<file path="src/rtl/data_bus_arbiter_if.sv">
// Shared data-bus arbitration interface: source requests/locks/data in, grant and muxed bus out.
// master = bus sources side, slave = arbiter side.
interface data_bus_arbiter_if #(
   parameter int NUM_REQ    = 4,
   parameter int DATA_WIDTH = 16
);
   localparam int OW = (NUM_REQ > 1) ? $clog2(NUM_REQ) : 1;

   logic [NUM_REQ-1:0]            req;
   logic [NUM_REQ-1:0]            lock;
   logic [NUM_REQ*DATA_WIDTH-1:0] req_data;
   logic [NUM_REQ-1:0]            grant;
   logic                          grant_valid;
   logic [OW-1:0]                 owner_id;
   logic [DATA_WIDTH-1:0]         bus_data;
   logic                          preempt;
   logic [1:0]                    arb_state_output;

   modport master (
      output req, lock, req_data,
      input  grant, grant_valid, owner_id, bus_data, preempt, arb_state_output
   );

   modport slave (
      input  req, lock, req_data,
      output grant, grant_valid, owner_id, bus_data, preempt, arb_state_output
   );
endinterface

</file>
<file path="src/rtl/data_bus_arbiter.sv">
// Round-robin owner arbiter and mux for the shared data bus; request-to-grant 1 cycle, one idle turnaround between owners.
// Ownership is bounded by MAX_HOLD unless the owner locks; non-owner req/lock/data never affect the bus.
module data_bus_arbiter #(
   parameter int DATA_WIDTH = 16,
   parameter int NUM_REQ    = 4,
   parameter int MAX_HOLD   = 8
) (
   input  logic                clk,
   input  logic                reset,
   data_bus_arbiter_if.slave   bus
);
   localparam int OW = (NUM_REQ > 1) ? $clog2(NUM_REQ) : 1;

   localparam logic [1:0] ST_IDLE  = 2'd0;
   localparam logic [1:0] ST_GRANT = 2'd1;
   localparam logic [1:0] ST_TURN  = 2'd2;

   logic [1:0]            state;
   logic [OW-1:0]         rr_ptr;
   logic [7:0]            hold_cnt;
   logic [NUM_REQ-1:0]    grant_q;
   logic [OW-1:0]         owner_q;
   logic                  preempt_q;

   logic [OW-1:0]         win;
   logic [OW-1:0]         next_ptr;
   logic [NUM_REQ-1:0]    win_onehot;
   logic [OW:0]           scan_sum;
   logic [OW-1:0]         scan_idx;
   logic                  found;
   logic [DATA_WIDTH-1:0] bus_data_c;

   // First requester at or above rr_ptr, wrapping; sum is one bit wider so non-power-of-two NUM_REQ wraps correctly.
   always_comb begin
      win      = '0;
      found    = 1'b0;
      scan_sum = '0;
      scan_idx = '0;
      for (int k = 0; k < NUM_REQ; k++) begin
         scan_sum = {1'b0, rr_ptr} + (OW+1)'(k);
         if (scan_sum >= (OW+1)'(NUM_REQ))
            scan_sum = scan_sum - (OW+1)'(NUM_REQ);
         scan_idx = scan_sum[OW-1:0];
         if (!found && bus.req[scan_idx]) begin
            found = 1'b1;
            win   = scan_idx;
         end
      end
   end

   always_comb begin
      win_onehot      = '0;
      win_onehot[win] = 1'b1;
   end

   assign next_ptr = (win == OW'(NUM_REQ-1)) ? '0 : win + 1'b1;

   always_ff @(posedge clk or negedge reset) begin
      if (!reset) begin
         state     <= ST_IDLE;
         rr_ptr    <= '0;
         hold_cnt  <= '0;
         grant_q   <= '0;
         owner_q   <= '0;
         preempt_q <= 1'b0;
      end else begin
         preempt_q <= 1'b0;
         case (state)
            ST_GRANT: begin
               // Voluntary release wins over timeout so a coincident drop is never flagged as preemption.
               if (!bus.req[owner_q]) begin
                  state   <= ST_TURN;
                  grant_q <= '0;
               end else if (hold_cnt == 8'(MAX_HOLD) && !bus.lock[owner_q]) begin
                  state     <= ST_TURN;
                  grant_q   <= '0;
                  preempt_q <= 1'b1;
               end else if (hold_cnt != 8'(MAX_HOLD)) begin
                  hold_cnt <= hold_cnt + 8'd1;
               end
            end
            default: begin
               if (|bus.req) begin
                  state    <= ST_GRANT;
                  grant_q  <= win_onehot;
                  owner_q  <= win;
                  hold_cnt <= 8'd1;
                  rr_ptr   <= next_ptr;
               end else begin
                  state   <= ST_IDLE;
                  grant_q <= '0;
               end
            end
         endcase
      end
   end

   // AND-OR mux off the registered grant: all-zero grant yields a zero bus.
   always_comb begin
      bus_data_c = '0;
      for (int i = 0; i < NUM_REQ; i++) begin
         if (grant_q[i])
            bus_data_c = bus_data_c | bus.req_data[i*DATA_WIDTH +: DATA_WIDTH];
      end
   end

   assign bus.grant            = grant_q;
   assign bus.grant_valid      = |grant_q;
   assign bus.owner_id         = owner_q;
   assign bus.bus_data         = bus_data_c;
   assign bus.preempt          = preempt_q;
   assign bus.arb_state_output = state;
endmodule

</file>
<file path="src/flat_wrapper.sv">
// flat-port wrapper written by rule: the top's interface ports become plain ports
module data_bus_arbiter_flat 
#(
   parameter int DATA_WIDTH = 16,
   parameter int NUM_REQ    = 4,
   parameter int MAX_HOLD   = 8
)
  (clk, reset, bus_req, bus_lock, bus_req_data, bus_grant, bus_grant_valid, bus_owner_id, bus_bus_data, bus_preempt, bus_arb_state_output);
  data_bus_arbiter_if #(.NUM_REQ(NUM_REQ), .DATA_WIDTH(DATA_WIDTH)) bus_i ();
  input  logic clk;
  input  logic reset;
  input wire logic [$bits(bus_i.req)-1:0] bus_req;
  input wire logic [$bits(bus_i.lock)-1:0] bus_lock;
  input wire logic [$bits(bus_i.req_data)-1:0] bus_req_data;
  output wire logic [$bits(bus_i.grant)-1:0] bus_grant;
  output wire logic [$bits(bus_i.grant_valid)-1:0] bus_grant_valid;
  output wire logic [$bits(bus_i.owner_id)-1:0] bus_owner_id;
  output wire logic [$bits(bus_i.bus_data)-1:0] bus_bus_data;
  output wire logic [$bits(bus_i.preempt)-1:0] bus_preempt;
  output wire logic [$bits(bus_i.arb_state_output)-1:0] bus_arb_state_output;
  assign bus_i.req = bus_req;
  assign bus_i.lock = bus_lock;
  assign bus_i.req_data = bus_req_data;
  assign bus_grant = bus_i.grant;
  assign bus_grant_valid = bus_i.grant_valid;
  assign bus_owner_id = bus_i.owner_id;
  assign bus_bus_data = bus_i.bus_data;
  assign bus_preempt = bus_i.preempt;
  assign bus_arb_state_output = bus_i.arb_state_output;
  data_bus_arbiter #(.DATA_WIDTH(DATA_WIDTH), .NUM_REQ(NUM_REQ), .MAX_HOLD(MAX_HOLD)) u_core (.clk(clk), .reset(reset), .bus(bus_i));
endmodule
</file>
<file path="config.mk">
export PLATFORM = ihp-sg13g2
export DESIGN_NAME = data_bus_arbiter_flat
export DESIGN_NICKNAME = d
export VERILOG_FILES = /design/src/rtl/data_bus_arbiter_if.sv /design/src/rtl/data_bus_arbiter.sv /design/src/flat_wrapper.sv
export SDC_FILE = /design/constraint.sdc
export NUM_CORES = 1
export LEC_CHECK = 0
export ABC_AREA = 1
export BUFFER_PORTS_ARGS = -buffer_cell sg13g2_buf_2
export CORE_MARGIN = 30
export CORE_UTILIZATION = 40
export CTS_BUF_LIST = sg13g2_buf_4 sg13g2_buf_8
export DETAILED_ROUTE_END_ITERATION = 16
export PLACE_DENSITY = 0.74
export SLEW_MARGIN = 20
export SYNTH_ARGS = -nofsm -noshare
export SYNTH_HDL_FRONTEND = slang
export SYNTH_SLANG_ARGS = --single-unit
</file>
<file path="constraint.sdc">
create_clock -name clk -period 1.1 [get_ports clk]
set_input_delay 0.055 -clock clk [delete_from_list [all_inputs] [get_ports clk]]
set_output_delay 0.055 -clock clk [all_outputs]
set_load 0.005 [all_outputs]
</file>
==> run summary, run 1 <==
Io pins -> 100
Final setup margin -> -41.89 ps
DIE HEIGHT -> 145.5 µm
Setup TNS -> -177.0 ps
Seq/Total Area, Yosys -> 31.86%
H-Tree Depth -> 2
Net switching power of the design -> 1818 µW
Final Total Pwr -> 4482 µW
WS Path Type -> reg -> reg
Most numerous cell in the Yosys netlist -> nand2_1
Clock share of power -> 6.9%
# fillers -> 424
Initial antenna violation count -> 0
Peak supply drop -> 14140 µV
Layout area overhead -> 47.45%
Total CTS buffers -> 5
Worst slew margin -> 92.22%
Yosys cell types -> 26
Share of layout cells above drive strength 1 -> 41.90%
Post-CTS Hold Fix Bufs -> 0
Period utilization -> 103.8%
First-pass GRT wire length -> 13250 µm
FP Rows -> 22
Failing checks -> setup timing
Num Clock Sinks -> 19
Most instantiated cells after synthesis -> 120 x nand2_1, 19 x dfrbpq_1, 19 x nand4_1
Hold Vio Cnt, Final -> 0
Switching power share of the total -> 40.56%
Clk_skew -> 2.426 ps
Vias per std cell -> 5.120
Top_reg_cell synth -> dfrbpq_1
DR vias -> 2053
Status -> finished with violations
Crit Path Max Fanout -> 7
Post-DRT Antenna Nets -> 0
Worst min path class -> in -> async
DRC errors left -> 0
CTS max path bufs -> 2
Crit end category -> register
Pin count of the biggest net entering global routing -> 9
Crit-path leading delay family -> simple AND/OR/NAND/NOR gates
CTS root buffer -> buf_4
Max-cap viol count -> 0
DRT Pass-1 Iters -> 4
Hpwl dp -> 7868 µm
CTS tree -> done
Initial DRC Count -> 145
Grt ovf -> 0
Die width -> 145.5 µm
Clk Latency, worst-skew pair -> 180 ps
Startpoint Class -> register
Crit-path max cell delay -> 230 ps
Die area -> 21160 µm²
Worst path most repeated cell -> nand2_2
Fmax -> 875.7 MHz
GRT Overall Usage -> 5.569%
Final worst path period need -> 1142 ps
CTS clk-pin slew, worst paths -> 40 ps
Register bit total from synthesis -> 19
Largest area contributor in the netlist -> dfrbpq_1
Worst Tran Pin Value -> 195.2 ps
Core box area -> 7065 µm²
CP Buf/Inv Count -> 2
Max-fanout violation count -> 0
Final Routed Wirelength -> 9475 µm
Cells after Synth -> 261
Vias in the first global route -> 2000
Max-slew violations -> 0
Initial core utilization -> 41.35%
Syn_area_per_cell -> 11.19 µm²
Yosys top cell area share -> 31.86%
# setup viols final -> 7
Drt wl/cell -> 23.63 µm
YS warnings -> 1
Worst EP required -> 1170 ps
Synthesized cell area -> 2921 µm²
Top cells by area, synth -> dfrbpq_1 32%, nand2_1 30%, nand4_1 7.1%
Ant. Diodes -> 0
Final nets -> 476
RSZ-0062 raised after global routing -> yes
Sequential share of power -> 31.7%
Buffers on Ports -> 99
Crit-path slowest cell -> dfrbpq_2
Internal power -> 2664 µW
CP Data Arrival Time -> 1210 ps
Syn nets -> 335
Placer Congestion -> 0.6345
Logic pwr share -> 61.4%
N_taps -> 0
Critical-path cell list -> buf_8 -> nand2_2 -> nand2_2 -> buf_1 -> nor2_2 -> nor2_2 -> nand2_1 -> nand3_1 -> nand2_2 -> nand2_2 -> nand2_2 -> nand2_2 -> nand2_2
LEAKAGE -> 0.1940 µW
Power Density -> 1041 nW/µm²
-- kinds of logic after synthesis --
group           after synthesis  share of synthesized area, %
simple gates                186                         51.80
xor+xnor                      2                        0.9938
flops                        19                         31.86
compound gates               24                         7.825
mux                           1                        0.6211
buf+inv                      29                         6.894
-- state kept, by name, summed over array words and instances, names as in the netlist --
register and count:
u_core.bus.arb_state_output 2, u_core.bus.grant 4, u_core.bus.owner_id 2, u_core.bus.preempt 1, u_core.hold_cnt 8, u_core.rr_ptr 2
-- timing repair --
item	4_1_cts	5_1_grt
setup buffers	1	12
resized for setup	16	33
pin swaps	13	29
endpoints found under the setup margin	14	17
-- worst reg2reg max path: cells and delay by family, from the launching register on --
kind                   cells  stage delay, ps
buffers and inverters      2             200
AND/OR/NAND/NOR           11             620
flip-flops                 1             230
-- cell type report --
class | instances | area (µm²) | area share, %
multi-input cells | 213 | 1929 | 44.78
clock inverters | 1 | 5.443 | 0.1264
flip-flops and latches | 19 | 939.9 | 21.82
clock buffers | 5 | 72.58 | 1.685
repair buffers | 144 | 1248 | 28.98
inverters | 19 | 112.5 | 2.612
-- power by group through the flow --
stage          clock network (µW)  logic (µW)  registers [µW]
2_1_floorplan                   0        1460            1360
3_3_place_gp                    0        2300            1400
3_5_place_dp                    0        2310            1400
4_1_cts                       315        2450            1410
5_1_grt                       342        3060            1440
6_report                      308        2750            1420
-- per-layer routing --
metal | track usage, % | routed length, µm | vias to the layer above | share of wire (%)
Metal1 | - | - | 1132 | -
Metal3 | 11.42 | 5335 | 23 | 56
Metal4 | 0 | 144 | 0 | 1.5
Metal2 | 10.70 | 3994 | 898 | 42
Metal5 | 0 | 0 | - | 0
-- per-stage QoR --
step                cell area [µm²]  utilization [%]  hold slack (ps)  std cells  setup WS, ps
floorplan                      2921                -            152.0        261         71.88
global placement               3972            56.21            285.8        384        -38.38
detailed placement             3972            56.21            284.7        384        -107.8
CTS                            4126            58.40            118.7        391        -2.935
global route                   4307            60.97            116.0        401        -123.9
finish                         4307            60.97            116.0        401        -41.89
-- worst paths after layout --
kind,endpoint,startpoint,depth (start not counted),slack (ps)
worst max-delay path,u_core.rr_ptr[1],u_core.rr_ptr[0],13,-40
worst min-delay path,u_core.hold_cnt[2],reset,1,120
worst max register to register,u_core.rr_ptr[1],u_core.rr_ptr[0],13,-40
worst min register to register,u_core.hold_cnt[2],u_core.hold_cnt[2],2,310
max in group asynchronous,u_core.bus.owner_id[1],reset,2,720
min in group clk,u_core.bus.preempt,bus_lock[0],5,170
-- cell usage in the layout (no fill, tap or decap), types with 2 or more instances in the layout --
| cell | count |
|---|---|
| buf_2 | 103 |
| nand2_1 | 95 |
| buf_1 | 40 |
| nand2_2 | 33 |
| nand4_1 | 19 |
| inv_1 | 17 |
| dfrbpq_1 | 14 |
| o21ai_1 | 11 |
| nor2_2 | 10 |
| nor2_1 | 9 |
| nand3_1 | 7 |
| a21oi_1 | 7 |
| nand2b_1 | 6 |
| buf_4 | 5 |
| dfrbpq_2 | 5 |
| a21oi_2 | 4 |
| nor2b_2 | 3 |
| inv_2 | 2 |
Power figures use the tool's default switching activity.
==> run 2, diff against run 1 <==
==> constraint.sdc (replaced) <==
create_clock -name clk -period 1.1 [get_ports clk]
set_input_delay 0.11 -clock clk [delete_from_list [all_inputs] [get_ports clk]]
set_output_delay 0.11 -clock clk [all_outputs]
set_load 0.005 [all_outputs]
==> run summary, run 2 (synthesized netlist as in run 1, its figures left out) <==
Startpoint Class -> register
CTS tree -> done
Die width -> 145.5 µm
Max-slew violations -> 0
FP Rows -> 22
Worst Tran Pin Value -> 194.1 ps
WS Path Type -> reg -> reg
RSZ-0062 raised after global routing -> yes
Layout area overhead -> 46.65%
Crit Path Max Fanout -> 5
Fmax -> 902.6 MHz
CTS max path bufs -> 2
Failing checks -> setup timing
Initial antenna violation count -> 0
CTS root buffer -> buf_4
DRT Pass-1 Iters -> 4
Hold Vio Cnt, Final -> 0
Most frequent cells in the layout -> 104 x buf_2, 98 x nand2_1, 33 x buf_1
Final std cells w/o fill -> 396
Vias per std cell -> 5.215
Placed Cells -> 384
Status -> finished with violations
Clk Latency, worst-skew pair -> 190 ps
Metal3 wire length -> 5358 µm
Buffers on Ports -> 99
Drt wl/cell -> 23.65 µm
Max-fanout violation count -> 0
Num Clock Sinks -> 19
Total CTS buffers -> 5
Initial DRC Count -> 99
Worst EP required -> 1170 ps
Wl on Metal2 -> 3942 µm
Ant. Diodes -> 0
LEAKAGE -> 0.2000 µW
Commonest non-fill, non-tap cell in the layout -> buf_2
Pin count of the biggest net entering global routing -> 9
Metal4 wire length -> 64 µm
Initial core utilization -> 41.35%
Largest Register -> u_core.hold_cnt
Final nets -> 471
Grt ovf -> 0
Post-DRT Antenna Nets -> 0
H-Tree Depth -> 2
Share of layout cells above drive strength 1 -> 42.68%
Crit end category -> register
Worst slew margin -> 92.26%
Vias in the first global route -> 2033
Hpwl dp -> 7917 µm
Clk_skew -> 3.877 ps
DR vias -> 2065
N_taps -> 0
Core box area -> 7065 µm²
Placer Congestion -> 0.6329
Max-cap viol count -> 0
Final Routed Wirelength -> 9366 µm
Power Density -> 1043 nW/µm²
# setup viols final -> 1
Period utilization -> 100.7%
DRC errors left -> 0
Setup TNS -> -7.908 ps
Die area -> 21160 µm²
First-pass GRT wire length -> 13410 µm
Final worst path period need -> 1108 ps
Final setup margin -> -7.908 ps
R2R depth -> 11
GRT Overall Usage -> 5.630%
Peak supply drop -> 8459 µV
Max reg flops -> 8
DIE HEIGHT -> 145.5 µm
Worst min path class -> in -> async
CTS clk-pin slew, worst paths -> 40 ps
Smallest hold slack -> 165.0 ps
Io pins -> 100
CP Data Arrival Time -> 1180 ps
==> run 2: routing by layer <==
layer / track usage [%] / part of all wire (%)
Metal2: 10.70 / 42
Metal3: 11.63 / 57
Metal4: 0 / 0.68
Metal5: 0 / 0
==> run 2: report_power, final <==
part	switching [µW]	total (µW)	internal, µW
clock	156	325	170
sequential	140	1420	1280
combinational	1510	2730	1220
total	1810	4470	2660
==> run 2: worst max-delay path: stages (launching register included) <==
cell,delay (ps)
dfrbpq_2,230
buf_2,100
xor2_1,120
nand2_1,80
nand2_2,50
nor2_2,50
nand2_2,40
nor2b_2,110
nand2_1,80
nand2_2,50
nand2_2,40
nand2_2,30
==> run 2: timing repair <==
| item | CTS | global route |
|---|---|---|
| pin swaps | 0 | 17 |
| setup endpoints to repair | 15 | 17 |
| setup buffers | 1 | 5 |
| hold buffers | 0 | 0 |
| gates resized for setup | 7 | 45 |
==> run 2: path summary, 6_finish.rpt <==
check | startpoint | to | slack [ps]
setup / recovery | u_core.rr_ptr[0] | u_core.rr_ptr[1] | -8
hold / removal | reset | u_core.hold_cnt[0] | 160
setup reg to reg | u_core.rr_ptr[0] | u_core.rr_ptr[1] | -8
hold reg to reg | u_core.hold_cnt[3] | u_core.hold_cnt[3] | 300
max in group asynchronous | reset | u_core.bus.owner_id[1] | 680
min in group clk | bus_lock[1] | u_core.bus.preempt | 220
==> run 2: area by class of cell <==
| class | count | area (µm²) |
|---|---|---|
| clock buffers | 5 | 72.58 |
| clock inverters | 1 | 5.443 |
| fillers | 396 | 2781 |
| inverters | 19 | 114.3 |
| multi-input cells | 213 | 1920 |
| flip-flops and latches | 19 | 941.7 |
| repair buffers | 139 | 1230 |
==> run 2: metrics by stage <==
stage	util [%]	instance area, µm²	setup slack (ps)	total power [µW]
6_report	60.63	4284	-7.908	4470
5_1_grt	60.63	4284	-122.6	4816
3_5_place_dp	56.21	3972	-113.1	3710
4_1_cts	57.94	4093	3.285	4132
3_3_place_gp	56.21	3972	-37.49	3690
2_1_floorplan	-	2921	71.88	2815
==> run 3, diff against run 2 <==
--- a/config.mk
+++ b/config.mk
@@ -11,6 +11,7 @@
 export CORE_UTILIZATION = 40
 export CTS_BUF_LIST = sg13g2_buf_4 sg13g2_buf_8
 export DETAILED_ROUTE_END_ITERATION = 16
+export GPL_TIMING_DRIVEN = 0
 export PLACE_DENSITY = 0.74
 export SLEW_MARGIN = 20
 export SYNTH_ARGS = -nofsm -noshare
==> run summary, run 3 (synthesized netlist as in run 1, its figures left out) <==
Crit end category -> register
CTS clk-pin slew, worst paths -> 40 ps
Crit-path max cell delay -> 200 ps
RSZ-0062 raised after global routing -> yes
CTS root buffer -> buf_4
Startpoint Class -> register
Worst min path class -> in -> reg
Vias per std cell -> 5.261
CP Data Arrival Time -> 1270 ps
Worst Hold Launch -> bus_lock[0]
DIE HEIGHT -> 145.5 µm
Max-fanout violation count -> 0
Clk Latency, worst-skew pair -> 190 ps
Max-slew violations -> 0
Metal3 wire length -> 5463 µm
DRC errors left -> 0
LEAKAGE -> 0.1948 µW
Final instance area -> 4380 µm²
DP Area -> 3921 µm²
Peak supply drop -> 21550 µV
R2r setup slk -> -100 ps
CTS tree -> done
Core box area -> 7065 µm²
GR peak layer -> Metal3
Worst R2R Start -> u_core.rr_ptr[0]
N_taps -> 0
DR vias -> 2036
Drt wl/cell -> 25.49 µm
Final worst path period need -> 1200 ps
Post-CTS Hold Fix Bufs -> 0
Largest Register -> u_core.hold_cnt
Failing checks -> setup timing
Fmax -> 833.4 MHz
Most frequent cells in the layout -> 113 x nand2_1, 100 x buf_2, 19 x nand4_1
Worst Tran Pin Value -> 237.6 ps
Metal4 wire length -> 141 µm
Critical-path cell list -> buf_8 -> buf_16 -> xnor2_1 -> nor2_1 -> o21ai_1 -> nand2_1 -> nor2b_2 -> nand2_1 -> nand2_2 -> nand2_2 -> nand2_2
# setup viols final -> 9
WS Path Type -> reg -> reg
Final setup margin -> -99.89 ps
Num Clock Sinks -> 19
Hold-critical path endpoint -> u_core.bus.preempt
Worst R2R End -> u_core.rr_ptr[1]
Initial DRC Count -> 98
R2R depth -> 11
Share of layout cells above drive strength 1 -> 40.83%
DRT Pass-1 Iters -> 4
Status -> finished with violations
Ant. Diodes -> 0
FP Rows -> 22
Hold Vio Cnt, Final -> 0
Power Density -> 1058 nW/µm²
Final Total Pwr -> 4636 µW
Routing usage on Metal4 -> 0%
Grt ovf -> 0
Metal2 Usage GRT -> 11.82%
CTS max path bufs -> 2
Initial antenna violation count -> 0
Hpwl dp -> 8235 µm
Crit Path Max Fanout -> 8
Post-DRT Antenna Nets -> 0
Crit-path slowest cell -> dfrbpq_2
Final Routed Wirelength -> 9865 µm
Final Util -> 61.99%
Buffers on Ports -> 99
Worst slew margin -> 90.52%
Max reg flops -> 8
Layout area overhead -> 49.94%
Metal3 global-route usage -> 12.04%
Placer Congestion -> 0.6232
Vias in the first global route -> 2093
Wl on Metal2 -> 4260 µm
H-Tree Depth -> 2
Worst path most repeated cell -> nand2_2
Pin count of the biggest net entering global routing -> 9
Max-cap viol count -> 0
Period utilization -> 109.1%
Setup TNS -> -496.1 ps
Commonest non-fill, non-tap cell in the layout -> nand2_1
# fillers -> 420
Final nets -> 462
Die area -> 21160 µm²
Hold Path Stages -> 5
Initial core utilization -> 41.35%
GRT Overall Usage -> 5.990%
Worst EP required -> 1170 ps
First-pass GRT wire length -> 14130 µm
Dpl ws -> -243.1 ps
Io pins -> 100
Die width -> 145.5 µm
Clk_skew -> 2.599 ps
Total CTS buffers -> 5
==> run 3: changes by cell type in the layout (fill, tap and decap cells not counted), sizes merged <==
cell,previous run,this run
buf,144,135
==> run 3: cell type report <==
class                   instances  area, µm²  share of cell area (%)
flip-flops and latches         19      941.7                   21.50
inverters                      19      108.9                   2.486
plain buffers                   6      127.0                   2.900
clock buffers                   5      72.58                   1.657
clock inverters                 1      5.443                  0.1243
repair buffers                124       1281                   29.25
multi-input cells             213       1843                   42.09
==> run 3: through the flow <==
stage,std cells,hold slack [ps]
after detailed placement,374,289.7
after CTS,388,223.8
final,387,234.0
after global routing,387,234.9
after global placement,360,283.7
after floorplan,261,207.0
==> run 3: layer usage <==
metal,share of wire [%],vias to the layer above
Metal2,43,898
Metal5,0,-
Metal1,-,1111
Metal3,55,27
Metal4,1.4,0
==> run 3: critical path: cells and delay by family (launching register included) <==
family	cells	cell delay, ps
AO/OA/AOI/OAI	1	130
XOR/XNOR	1	120
buffers and inverters	2	150
flip-flops	1	200
AND/OR/NAND/NOR	7	480
==> run 3: timing repair <==
action	CTS	global route
hold endpoints to repair	0	0
pin swaps	16	7
setup buffers	9	2
endpoints found under the setup margin	31	30
resized for setup	50	15
gates cloned	0	0
==> run 3: worst max path at each step <==
stage	start	endpoint	slack (ps)	depth (start not counted)
after floorplan	u_core.rr_ptr[0]	u_core.rr_ptr[1]	70	9
after global placement	u_core.rr_ptr[0]	u_core.bus.grant[3]	-60	10
after detailed placement	u_core.rr_ptr[0]	u_core.bus.grant[3]	-240	10
after CTS	u_core.rr_ptr[0]	u_core.rr_ptr[1]	-60	10
final	u_core.rr_ptr[0]	u_core.rr_ptr[1]	-100	11
after global routing	u_core.rr_ptr[0]	u_core.rr_ptr[1]	-190	10
==> run 3: report_power, final <==
group          internal (µW)  switching, µW
Clock                    169            150
Sequential              1280            141
Combinational           1410           1490
Total                   2860           1780
